--- config.mk ---
export PLATFORM = ihp-sg13g2
export DESIGN_NAME = dht_rx
export DESIGN_NICKNAME = d
export VERILOG_FILES = /design/src/rtl/dht_rx.sv
export SDC_FILE = /design/constraint.sdc
export NUM_CORES = 1
export LEC_CHECK = 0
export ABC_AREA = 1
export BUFFER_PORTS_ARGS = -buffer_cell sg13g2_buf_2
export CAP_MARGIN = 20
export CORE_ASPECT_RATIO = 2
export CORE_MARGIN = 25
export CORE_UTILIZATION = 58
export DETAILED_ROUTE_END_ITERATION = 12
export GPL_ROUTABILITY_DRIVEN = 0
export PLACE_DENSITY = 0.83
export SYNTH_ARGS = -nofsm -noshare
export SYNTH_HDL_FRONTEND = slang
export SYNTH_SLANG_ARGS = --single-unit
--- constraint.sdc ---
create_clock -name clk -period 2.1 [get_ports clk]
set_input_delay 0.315 -clock clk [delete_from_list [all_inputs] [get_ports clk]]
set_output_delay 0.315 -clock clk [all_outputs]
set_load 0.03 [all_outputs]
--- src/rtl/dht_rx.sv ---
// dht_rx: DHT11/DHT22-style single-wire sensor receiver.
// Drives the host start pulse, follows the sensor's response handshake,
// decodes 40 bits by high-pulse width and publishes humidity/temperature.
// Build option: define DHT_RX_CHECKSUM_EN to reject frames whose checksum
// byte does not match; without it the checksum byte is received and dropped.
module dht_rx #(
   parameter int CLK_DIV       = 100,
   parameter int START_LOW_US  = 18000,
   parameter int TIMEOUT_US    = 200,
   parameter int BIT_THRESH_US = 50
) (
   input  logic        clk,
   input  logic        rst,
   input  logic        start,
   input  logic        data,
   output logic        data_oe,
   output logic        busy,
   output logic [15:0] hum,
   output logic [15:0] temp,
   output logic        valid,
   output logic        err,
   output logic [1:0]  err_code
);

   localparam int US_LIM_A = (START_LOW_US > TIMEOUT_US) ? START_LOW_US : TIMEOUT_US;
   localparam int US_LIMIT = (US_LIM_A > BIT_THRESH_US) ? US_LIM_A : BIT_THRESH_US;
   localparam int US_W     = $clog2(US_LIMIT + 2);
   localparam int DIV_W    = $clog2(CLK_DIV + 1);
   localparam logic [US_W-1:0] US_MAX = '1;

   typedef enum logic [2:0] {
      IDLE,
      START_LOW,
      WAIT_RESP,
      RESP_LOW,
      RESP_HIGH,
      BIT_LOW,
      BIT_HIGH,
      DONE
   } state_t;

   state_t            state;
   logic              data_s1;
   logic              data_s2;
   logic              data_prev;
   logic              fall;
   logic              rise;
   logic [DIV_W-1:0]  div_cnt;
   logic              tick;
   logic [US_W-1:0]   us_cnt;
   logic [US_W-1:0]   us_next;
   logic              timeout;
   logic              bit_val;
   logic [5:0]        bit_cnt;
   logic [31:0]       frame;
`ifdef DHT_RX_CHECKSUM_EN
   logic [7:0]        chk_byte;
   logic [7:0]        chk_sum;
`endif

   // Bring the asynchronous bus level into the clk domain; idle bus is high.
   always_ff @(posedge clk or negedge rst) begin
      if (!rst) begin
         data_s1   <= 1'b1;
         data_s2   <= 1'b1;
         data_prev <= 1'b1;
      end else begin
         data_s1   <= data;
         data_s2   <= data_s1;
         data_prev <= data_s2;
      end
   end

   // Edge strobes, the microsecond tick and the elapsed time including this cycle's tick.
   always_comb begin
      fall    = data_prev & ~data_s2;
      rise    = ~data_prev & data_s2;
      tick    = (div_cnt == DIV_W'(CLK_DIV - 1));
      us_next = (tick && (us_cnt != US_MAX)) ? us_cnt + US_W'(1) : us_cnt;
      timeout = tick && (us_next == US_W'(TIMEOUT_US));
      bit_val = (us_next > US_W'(BIT_THRESH_US));
   end

`ifdef DHT_RX_CHECKSUM_EN
   // Checksum is the low byte of the sum of the four data bytes.
   always_comb begin
      chk_sum = frame[31:24] + frame[23:16] + frame[15:8] + frame[7:0];
   end
`endif

   // Transaction sequencer; every state change restarts the prescaler and us counter.
   always_ff @(posedge clk or negedge rst) begin
      if (!rst) begin
         state    <= IDLE;
         data_oe  <= 1'b0;
         busy     <= 1'b0;
         valid    <= 1'b0;
         err      <= 1'b0;
         err_code <= 2'b00;
         hum      <= '0;
         temp     <= '0;
         div_cnt  <= '0;
         us_cnt   <= '0;
         bit_cnt  <= '0;
         frame    <= '0;
`ifdef DHT_RX_CHECKSUM_EN
         chk_byte <= '0;
`endif
      end else begin
         valid   <= 1'b0;
         err     <= 1'b0;
         div_cnt <= tick ? '0 : div_cnt + DIV_W'(1);
         us_cnt  <= us_next;
         case (state)
            IDLE: begin
               if (start) begin
                  state   <= START_LOW;
                  data_oe <= 1'b1;
                  busy    <= 1'b1;
                  bit_cnt <= '0;
                  div_cnt <= '0;
                  us_cnt  <= '0;
               end
            end
            START_LOW: begin
               if (tick && (us_next == US_W'(START_LOW_US))) begin
                  state   <= WAIT_RESP;
                  data_oe <= 1'b0;
                  div_cnt <= '0;
                  us_cnt  <= '0;
               end
            end
            WAIT_RESP, RESP_LOW, RESP_HIGH, BIT_LOW, BIT_HIGH: begin
               if ((state == RESP_LOW || state == BIT_LOW) ? rise : fall) begin
                  div_cnt <= '0;
                  us_cnt  <= '0;
                  case (state)
                     WAIT_RESP: state <= RESP_LOW;
                     RESP_LOW:  state <= RESP_HIGH;
                     RESP_HIGH: state <= BIT_LOW;
                     BIT_LOW:   state <= BIT_HIGH;
                     default: begin
                        if (bit_cnt < 6'd32) begin
                           frame <= {frame[30:0], bit_val};
                        end
`ifdef DHT_RX_CHECKSUM_EN
                        else begin
                           chk_byte <= {chk_byte[6:0], bit_val};
                        end
`endif
                        bit_cnt <= bit_cnt + 6'd1;
                        state   <= (bit_cnt == 6'd39) ? DONE : BIT_LOW;
                     end
                  endcase
               end else if (timeout) begin
                  state    <= IDLE;
                  busy     <= 1'b0;
                  err      <= 1'b1;
                  err_code <= 2'b01;
                  div_cnt  <= '0;
                  us_cnt   <= '0;
               end
            end
            DONE: begin
`ifdef DHT_RX_CHECKSUM_EN
               if (chk_sum == chk_byte) begin
                  hum   <= frame[31:16];
                  temp  <= frame[15:0];
                  valid <= 1'b1;
               end else begin
                  err      <= 1'b1;
                  err_code <= 2'b10;
               end
`else
               hum   <= frame[31:16];
               temp  <= frame[15:0];
               valid <= 1'b1;
`endif
               state   <= IDLE;
               busy    <= 1'b0;
               div_cnt <= '0;
               us_cnt  <= '0;
            end
            default: begin
               state   <= IDLE;
               busy    <= 1'b0;
               data_oe <= 1'b0;
            end
         endcase
      end
   end

endmodule

* After elaboration in Yosys (flattened, before gate mapping)
Index checks and enable logic that the tools add are counted.
** Storage, ports and cells
- Bits in registers :: 103
- Input bits :: 4
- Output and inout port bits :: 38
** Operators by class
- Add/sub/neg operators :: 3
- Order comparisons :: 2
- Eq/ne operators :: 19
- Muxes and demuxes :: 34
- Bitwise operators :: 6
- Reductions and logical operators :: 16
** Operators with widths (number)
- 15-bit 2-to-1 mux :: 5
- 15-bit case mux with 4 select lines :: 1
- 7-bit 2-to-1 mux :: 5
- 7-bit case mux with 4 select lines :: 1
- 3-bit case mux with 4 select lines :: 2
- 6-bit 2-to-1 mux :: 3
- 15-bit by 1-bit adder with 15-bit output (second input constant) :: 1
- 15-bit equality test (second input constant) :: 1
- 15-bit by 8-bit equality test with 1-bit output (second input constant) :: 1
- 15-bit by 6-bit > comparator with 1-bit output (second input constant) :: 1
- 15-bit != test (second input constant) :: 1
- 3-bit equality test (second input constant) :: 4
- 3-bit 2-to-1 mux :: 4
- 2-bit != test (second input constant) :: 6
- 6-bit case mux with 2 select lines :: 1
- 4-bit AND reduction :: 3
- 1-bit 2-to-1 mux :: 9
- 3-bit AND reduction :: 3
- 7-bit by 1-bit adder with 7-bit output (second input constant) :: 1
- 7-bit equality test (second input constant) :: 1
- 6-bit by 1-bit adder with 6-bit output (second input constant) :: 1
- 3-bit by 2-bit equality test with 1-bit output (second input constant) :: 2
- 6-bit equality test (second input constant) :: 1
- 6-bit less-than comparator (second input constant) :: 1
- 14 further kinds :: 21

* Logic depth before layout (Yosys ltp)
Gate-level depths: netlist of the first run.
- Depth in word-level cells :: 8
- Mapped depth :: 16
- Mapped depth without buffers :: 16

* Least setup slack after synthesis of the first run
Ideal clock, no wire load.
- Path kind :: flip-flop to flip-flop
- From :: reg div_cnt[4]
- To :: reg state[0]
- Arrival :: 1.367 ns
- Required time :: 1.981 ns
- Setup slack :: 0.613 ns
- Stages on the path, launching flop included :: 14
- Buffers on the path :: 0
- Clock period less this slack :: 1.487 ns
- Path through :: dfrbpq_1 inv_4 nand3_1 nor3_2 nand3_1 nor2_2 xnor2_1 nand3_1 nor3_2 nand2_2 nand2_2 nand2_2 nand2_1 nand2_1
** Between the ends
- Cells in the longest elaborated chain, start to end :: 7
** RTL lines
- start: declaration :: line 48 : logic [DIV_W-1:0] div_cnt;
- start signal: assignment :: line 112 : div_cnt <= tick ? '0 : div_cnt + DIV_W'(1);
- 7-bit equality test (*) :: line 78 : tick = (div_cnt == DIV_W'(CLK_DIV - 1));
- 1-bit logical AND :: line 79 : us_next = (tick && (us_cnt != US_MAX)) ? us_cnt + US_W'(1) : us_cnt;
- 15-bit 2-to-1 mux :: line 79
- 15-bit by 8-bit equality test with 1-bit output or 15-bit equality test (tied branches) :: line 80, 126
- 1-bit logical AND (on tied branches) :: line 80, 126
- 3-bit != test (no line) or 2-bit != test (tied branches)
- 3-bit AND reduction (no line) (*)
- end signal: assignment :: line 152 : state <= (bit_cnt == 6'd39) ? DONE : BIT_LOW;
- end: declaration :: line 42 : state_t state;
Mark *: on every way between the ends. The rest lies on a longest branch, timed or not.
A chain may end at the register's enable or synchronous reset.

* Worst setup path after layout of the first run
- From :: reg state[2]
- To :: reg frame[29]
** Between the ends
- Cells in the longest elaborated chain, start to end :: 4
** RTL lines
- 3-bit by 2-bit equality test with 1-bit output, or another cell as far along :: line 114, 134, 137
- 4-bit OR reduction (no line) or 1-bit logical OR (tied branches)
- 1-bit inverter (no line) or 1-bit 2-to-1 mux (tied branches)
- 4-bit AND reduction (no line) (*)
- end signal: assignment :: line 144 : frame <= {frame[30:0], bit_val};
- end: declaration :: line 55 : logic [31:0] frame;
Marks and branches as above.

==> results of run 1 <==
[layer usage]
| metal | wire (µm) | GRT usage, % | part of all wire (%) |
|---|---|---|---|
| Metal5 | 0 | 0 | 0 |
| Metal4 | 630 | 0.140 | 4.5 |
| Metal3 | 5040 | 8.57 | 36 |
| Metal2 | 8290 | 19.7 | 59 |
[how the worst max path moves through the flow]
stage	start	to	slack [ns]	cells after the start
3_5_place_dp	state[2]	frame[29]	0.20	12
2_1_floorplan	div_cnt[4]	state[0]	0.61	13
4_1_cts	state[2]	frame[21]	0.14	12
3_3_place_gp	us_cnt[0]	state[0]	0.25	15
5_1_grt	state[1]	frame[21]	0.0006	12
6_report	state[2]	frame[29]	0.22	12
[registers in the layout (all words and copies together), names as in the netlist, 3 cells and up]
register and flops:
bit_cnt 6, div_cnt 7, frame 32, hum 16
state 3, temp 16, us_cnt 15
[logic make-up after synthesis]
kind of cell              count (synthesis)  share of synthesized area, %
AOI/OAI and AO/OA                        85                          9.41
other                                     1                        0.0879
DFF                                     103                          61.1
and+or+nand+nor                         219                          21.5
muxes                                     1                         0.220
buffers and inverters                    86                          6.29
xor gates and xnor gates                  8                          1.41
[synthesized netlist by cell type]
master,number
sg13g2_nor2b_2,1
sg13g2_o21ai_1,37
sg13g2_nand3_1,17
sg13g2_inv_2,1
sg13g2_xnor2_1,4
sg13g2_a22oi_1,1
sg13g2_tielo,1
sg13g2_nor3_2,2
sg13g2_inv_4,1
sg13g2_nand2b_1,9
sg13g2_xor2_1,4
sg13g2_inv_1,67
sg13g2_nand3b_1,2
sg13g2_buf_1,10
sg13g2_dfrbpq_1,103
sg13g2_nor2b_1,4
sg13g2_nand2_1,77
sg13g2_a21o_1,1
sg13g2_mux2_1,1
sg13g2_buf_2,7
sg13g2_and2_1,2
sg13g2_nor2_2,2
sg13g2_nor3_1,10
sg13g2_a21oi_1,46
sg13g2_nor2_1,76
sg13g2_nand4_1,7
sg13g2_nor4_1,1
sg13g2_nand2_2,8
sg13g2_nand2b_2,1
[what timing repair did]
item                       4_1_cts  5_1_grt
setup endpoints to repair        0       27
hold endpoints to repair         0        0
setup buffers                    0        3
gates resized for setup          0        1
[layout make-up]
| type | instances | area [µm²] | share of cell area, % |
|---|---|---|---|
| sequential | 103 | 5050 | 52.5 |
| clock buffer | 17 | 749 | 7.80 |
| tie | 1 | 7.26 | 0.0756 |
| multi-input combinational | 313 | 2690 | 28.0 |
| timing repair buffer | 82 | 684 | 7.12 |
| clock inverter | 9 | 49.0 | 0.510 |
| inverter | 69 | 383 | 3.99 |
[cell usage in the layout, fill, tap and decap left out, drive strengths merged]
| cell | Yosys | layout |
|---|---|---|
| a21oi | 46 | 46 |
| nor3 | 12 | 12 |
| xor2 | 4 | 4 |
| a22oi | 1 | 1 |
| nand4 | 7 | 7 |
| nand3b | 2 | 2 |
| tielo | 1 | 1 |
| nor2b | 5 | 5 |
| xnor2 | 4 | 4 |
| and2 | 2 | 2 |
| dfrbpq | 103 | 103 |
| a21o | 1 | 1 |
| nand2 | 85 | 85 |
| nor4 | 1 | 1 |
| o21ai | 37 | 37 |
| buf | 17 | 99 |
| mux2 | 1 | 1 |
| nand3 | 17 | 17 |
| inv | 69 | 78 |
| nor2 | 78 | 78 |
| nand2b | 10 | 10 |
[stage by stage]
stage          utilization, %  power, mW  instance area [µm²]  std cells  hold slack [ns]
6_report                 69.1       6.48                 9610        594            0.120
5_1_grt                  69.1       6.76                 9610        594           0.0860
4_1_cts                  68.9       6.53                 9570        591            0.105
3_5_place_dp             63.2       4.80                 8770        565            0.184
3_3_place_gp             63.2       4.75                 8770        565            0.185
2_1_floorplan               -       4.30                 8260        503            0.184
[power breakdown]
group          switching [mW]  internal [mW]
sequential              0.163           3.30
combinational           0.884          0.427
clock                   0.553           1.15
==> summary.json, run 1 <==
{
  "worst_hold_path.num_cells": 2,
  "max_slew.worst_pin.slew_ns": 0.240,
  "drive_above_1_share_pct": 13.5,
  "hold_violation_total_from_the_final_report": 0,
  "globalRoute.totalOverflow": 0,
  "leakage_power_of_the_design_nw": 332,
  "setup_viol_count_final": 0,
  "dp_hpwl_um": 10800,
  "numClockSinks": 103,
  "ys_warn_count": 1,
  "design.final.nets": 591,
  "mappedNetlistNets": 507,
  "cts_hold_buffers_added": 0,
  "grt_start_max_net_pins": 17,
  "critical_path.cell_chain": "xor2_1 -> and2_1 -> nand3b_1 -> o21ai_1 -> nand2_1 -> nor2_1 -> inv_1 -> nor2_2 -> buf_2 -> buf_1 -> nand2_1 -> o21ai_1",
  "clock_tree.htree_level_count": 4,
  "synth.distinct_cells": 29,
  "vias_in_the_first_global_route": 3517,
  "setup_ws_pre_cts_ns": 0.203,
  "drt-total-wl_um": 14000,
  "grtUsageTotal_pct": 6.81,
  "fill_cells": 616,
  "taps": 0,
  "cts.reportedPaths.clkPinSlew_ns": 0.03,
  "cts_buffers": 17,
  "regToRegEndpoint": "frame[29]",
  "timing.final.max_slew_violations": 0,
  "timing.critical_path.max_delay_family": "simple AND/OR/NAND/NOR gates",
  "syn_avg_cell_area_um2": 16.4,
  "pwr_density_cell_nw_per_um2": 675,
  "syn_area_um2": 8260,
  "cp_data_arrival_time_ns": 2.04,
  "avgRoutedWirePerCell_um": 23.5,
  "grt_first_pass_wirelength_um": 22500,
  "cp.required_ns": 2.26,
  "io_pins": 42,
  "holdPathEnd": "data_s1",
  "critical_path.slowest_cell": "sg13g2_dfrbpq_1",
  "rsz0062_at_grt": "false",
  "floorplan.die.height_um": 219,
  "synth_largest_area_cell": "sg13g2_dfrbpq_1",
  "critical-path-max-stage-delay_ns": 0.23,
  "postSynthRegisterBits": 103,
  "part_of_the_yosys_area_used_for_sequential_elements_pct": 61.1,
  "r2r-start": "state[2]",
  "num_antenna_cells": 0,
  "cts_tree": "built",
  "drt.antenna.violating_nets": 0,
  "synthDominantCellAreaShare_pct": 61.1,
  "maximum_fanout_along_the_worst_path": 8,
  "avgViaCountPerCell": 6.04,
  "final_critical_period_ns": 1.88,
  "timing.critical_path.to_type": "register",
  "synth_area_leaders": "sg13g2_dfrbpq_1 61%, sg13g2_nand2_1 6.8%, sg13g2_nor2_1 6.7%",
  "cts_max_path_buffers": 2,
  "area_growth_syn_to_layout_pct": 16.4,
  "drc": 0,
  "final.setup_skew_ns": 0.0113,
  "timing.critical_path.from_type": "register",
  "maxCapViolCount": 0,
  "outcome": "complete, but fails checks",
  "synthesis.instances": 503,
  "maxSlewHeadroom_pct": 90.4,
  "core_area_um2": 13900,
  "worst-r2r-setup-slack_ns": 0.22,
  "vias": 3587,
  "drv_fanout": 1,
  "initial_core_util_pct": 59.4,
  "die_area_um2": 29400,
  "final.setup.worst_slack_ns": 0.218,
  "worstRegToRegCells": 12,
  "critical_path.n_buffers_inverters": 3,
  "core.rowCount": 44,
  "max_clock_freq_ghz": 0.531,
  "setup-tns-final_ns": 0,
  "io_buffer_count": 40,
  "timing.hold.worst.class": "in -> reg",
  "failed_checks": "fanout limit",
  "holdCritStartpoint": "data",
  "die-width_um": 134,
  "peakVddDrop_mv": 5.15,
  "antenna_found_initial": 0,
  "drt_first_pass_iters": 4,
  "clock_latency_at_the_later_pin_of_the_worst_skew_pair_ns": 0.30,
  "post-route-period-util_pct": 89.6,
  "ctsRootBufferMaster": "sg13g2_buf_8",
  "dr.first_iter.drc_count": 250,
  "critical_path_class": "reg -> reg"
}
(Power assumes the default switching activity.)
==> inputs of run 2 (changes only) <==
Settings changed: RECOVER_POWER set to 25.
==> summary.json, run 2 (synthesis gave the netlist of run 1 again) <==
{
  "critical_path.cell_chain": "xor2_1 -> and2_1 -> nand3b_1 -> o21ai_1 -> nand2_1 -> nor2_1 -> inv_1 -> nor2_2 -> buf_2 -> buf_1 -> nand2_1 -> o21ai_1",
  "drv_fanout": 1,
  "drt-total-wl_um": 13900,
  "hold_violation_total_from_the_final_report": 0,
  "area_growth_syn_to_layout_pct": 16.3,
  "post-route-cell-area_um2": 9600,
  "leakage_power_of_the_design_nw": 332,
  "mostFrequentLayoutCells": "103 x sg13g2_dfrbpq_1, 77 x sg13g2_nand2_1, 76 x sg13g2_inv_1",
  "outcome": "complete, but fails checks",
  "grt_start_max_net_pins": 17,
  "largest_reg_flops": 32,
  "maxCapViolCount": 0,
  "die-width_um": 134,
  "num_antenna_cells": 0,
  "cts_tree": "built",
  "cts_max_path_buffers": 2,
  "numClockSinks": 103,
  "cts_hold_buffers_added": 0,
  "core_area_um2": 13900,
  "floorplan.die.height_um": 219,
  "clock_latency_at_the_later_pin_of_the_worst_skew_pair_ns": 0.30,
  "final.setup.worst_slack_ns": 0.219,
  "cts.reportedPaths.clkPinSlew_ns": 0.03,
  "maxSlewHeadroom_pct": 90.4,
  "final.setup_skew_ns": 0.0111,
  "dpl_cell_area_um2": 8770,
  "holdPathEnd": "data_s1",
  "ctsRootBufferMaster": "sg13g2_buf_8",
  "drive_above_1_share_pct": 13.0,
  "core.rowCount": 44,
  "rsz0062_at_grt": "false",
  "critical_path.n_buffers_inverters": 3,
  "layout_commonest_cell": "sg13g2_dfrbpq_1",
  "failed_checks": "fanout limit",
  "setup-tns-final_ns": 0,
  "biggestRegsByFlops": "frame (32), hum (16), temp (16)",
  "dp_hpwl_um": 10800,
  "cts_buffers": 17,
  "initial_core_util_pct": 59.4,
  "worst-r2r-setup-slack_ns": 0.22,
  "largest_register": "frame",
  "timing.critical_path.max_delay_family": "simple AND/OR/NAND/NOR gates",
  "maximum_fanout_along_the_worst_path": 8,
  "design.final.nets": 591,
  "fin_util_pct": 69.1,
  "pwr_density_cell_nw_per_um2": 675,
  "holdCritStartpoint": "data",
  "timing.critical_path.from_type": "register",
  "vias": 3591,
  "cp.required_ns": 2.26,
  "regToRegEndpoint": "frame[29]",
  "worstRegToRegCells": 12,
  "r2r-start": "state[1]",
  "antenna_found_initial": 0,
  "final_critical_period_ns": 1.88,
  "setup_ws_pre_cts_ns": 0.203,
  "taps": 0,
  "critical_path_class": "reg -> reg",
  "grtUsageTotal_pct": 6.81,
  "critical_path.slowest_cell": "sg13g2_dfrbpq_1",
  "post-route-period-util_pct": 89.6,
  "clock_tree.htree_level_count": 4,
  "drt_first_pass_iters": 4,
  "max_slew.worst_pin.slew_ns": 0.240,
  "peakVddDrop_mv": 5.02,
  "avgViaCountPerCell": 6.05,
  "avgRoutedWirePerCell_um": 23.5,
  "io_pins": 42,
  "critical-path-max-stage-delay_ns": 0.22,
  "globalRoute.totalOverflow": 0,
  "drt.antenna.violating_nets": 0,
  "worst_hold_path.num_cells": 2,
  "setup_viol_count_final": 0,
  "vias_in_the_first_global_route": 3517,
  "die_area_um2": 29400,
  "grt_first_pass_wirelength_um": 22500,
  "io_buffer_count": 40,
  "max_clock_freq_ghz": 0.532,
  "dr.first_iter.drc_count": 247,
  "timing.final.max_slew_violations": 0,
  "cp_data_arrival_time_ns": 2.04,
  "timing.hold.worst.class": "in -> reg",
  "drc": 0,
  "timing.critical_path.to_type": "register"
}
==> run 2: worst register-to-register path, stage by stage, from the launching register on <==
cell	delay, ns
sg13g2_dfrbpq_1	0.22
sg13g2_xor2_1	0.21
sg13g2_and2_1	0.15
sg13g2_nand3b_1	0.09
sg13g2_o21ai_1	0.09
sg13g2_nand2_1	0.14
sg13g2_nor2_1	0.14
sg13g2_inv_1	0.08
sg13g2_nor2_2	0.13
sg13g2_buf_2	0.15
sg13g2_buf_1	0.17
sg13g2_nand2_1	0.10
sg13g2_o21ai_1	0.06
==> run 2: where the power goes <==
part	total (mW)	switching, mW	internal (mW)
clock	1.70	0.552	1.15
combinational	1.31	0.882	0.426
sequential	3.47	0.162	3.30
==> run 2: area by class of cell <==
cell class	instances	area [µm²]
inverters	69	383
clock inverters	9	49.0
tie cells	1	7.26
flip-flops and latches	103	5050
multi-input cells	313	2690
repair buffers	82	679
fillers	615	4290
clock buffers	17	749
==> run 2: timing repair <==
action	4_1_cts	5_1_grt
setup buffers	0	3
gates resized for setup	0	1
setup endpoints to repair	0	27
==> run 2: through the flow <==
| step | hold WS (ns) | total power [mW] | instances |
|---|---|---|---|
| after floorplan | 0.184 | 4.30 | 503 |
| after global placement | 0.185 | 4.75 | 565 |
| after detailed placement | 0.184 | 4.80 | 565 |
| after CTS | 0.105 | 6.53 | 591 |
| after global routing | 0.0860 | 6.76 | 594 |
| final | 0.120 | 6.48 | 594 |
==> run 2: worst max-delay path by stage <==
stage / start / cells past startpoint / endpoint
after CTS: state[2] / 12 / frame[21]
after global placement: us_cnt[0] / 15 / state[0]
after detailed placement: state[2] / 12 / frame[29]
final: state[1] / 12 / frame[29]
after global routing: state[1] / 12 / frame[21]
after floorplan: div_cnt[4] / 13 / state[0]
==> run 2: metal layers <==
| layer | vias to the layer above | routed length (µm) | track usage [%] |
|---|---|---|---|
| Metal4 | 0 | 670 | 0.140 |
| Metal1 | 1863 | - | - |
| Metal5 | - | 0 | 0 |
| Metal2 | 1613 | 8230 | 19.7 |
| Metal3 | 115 | 5040 | 8.57 |
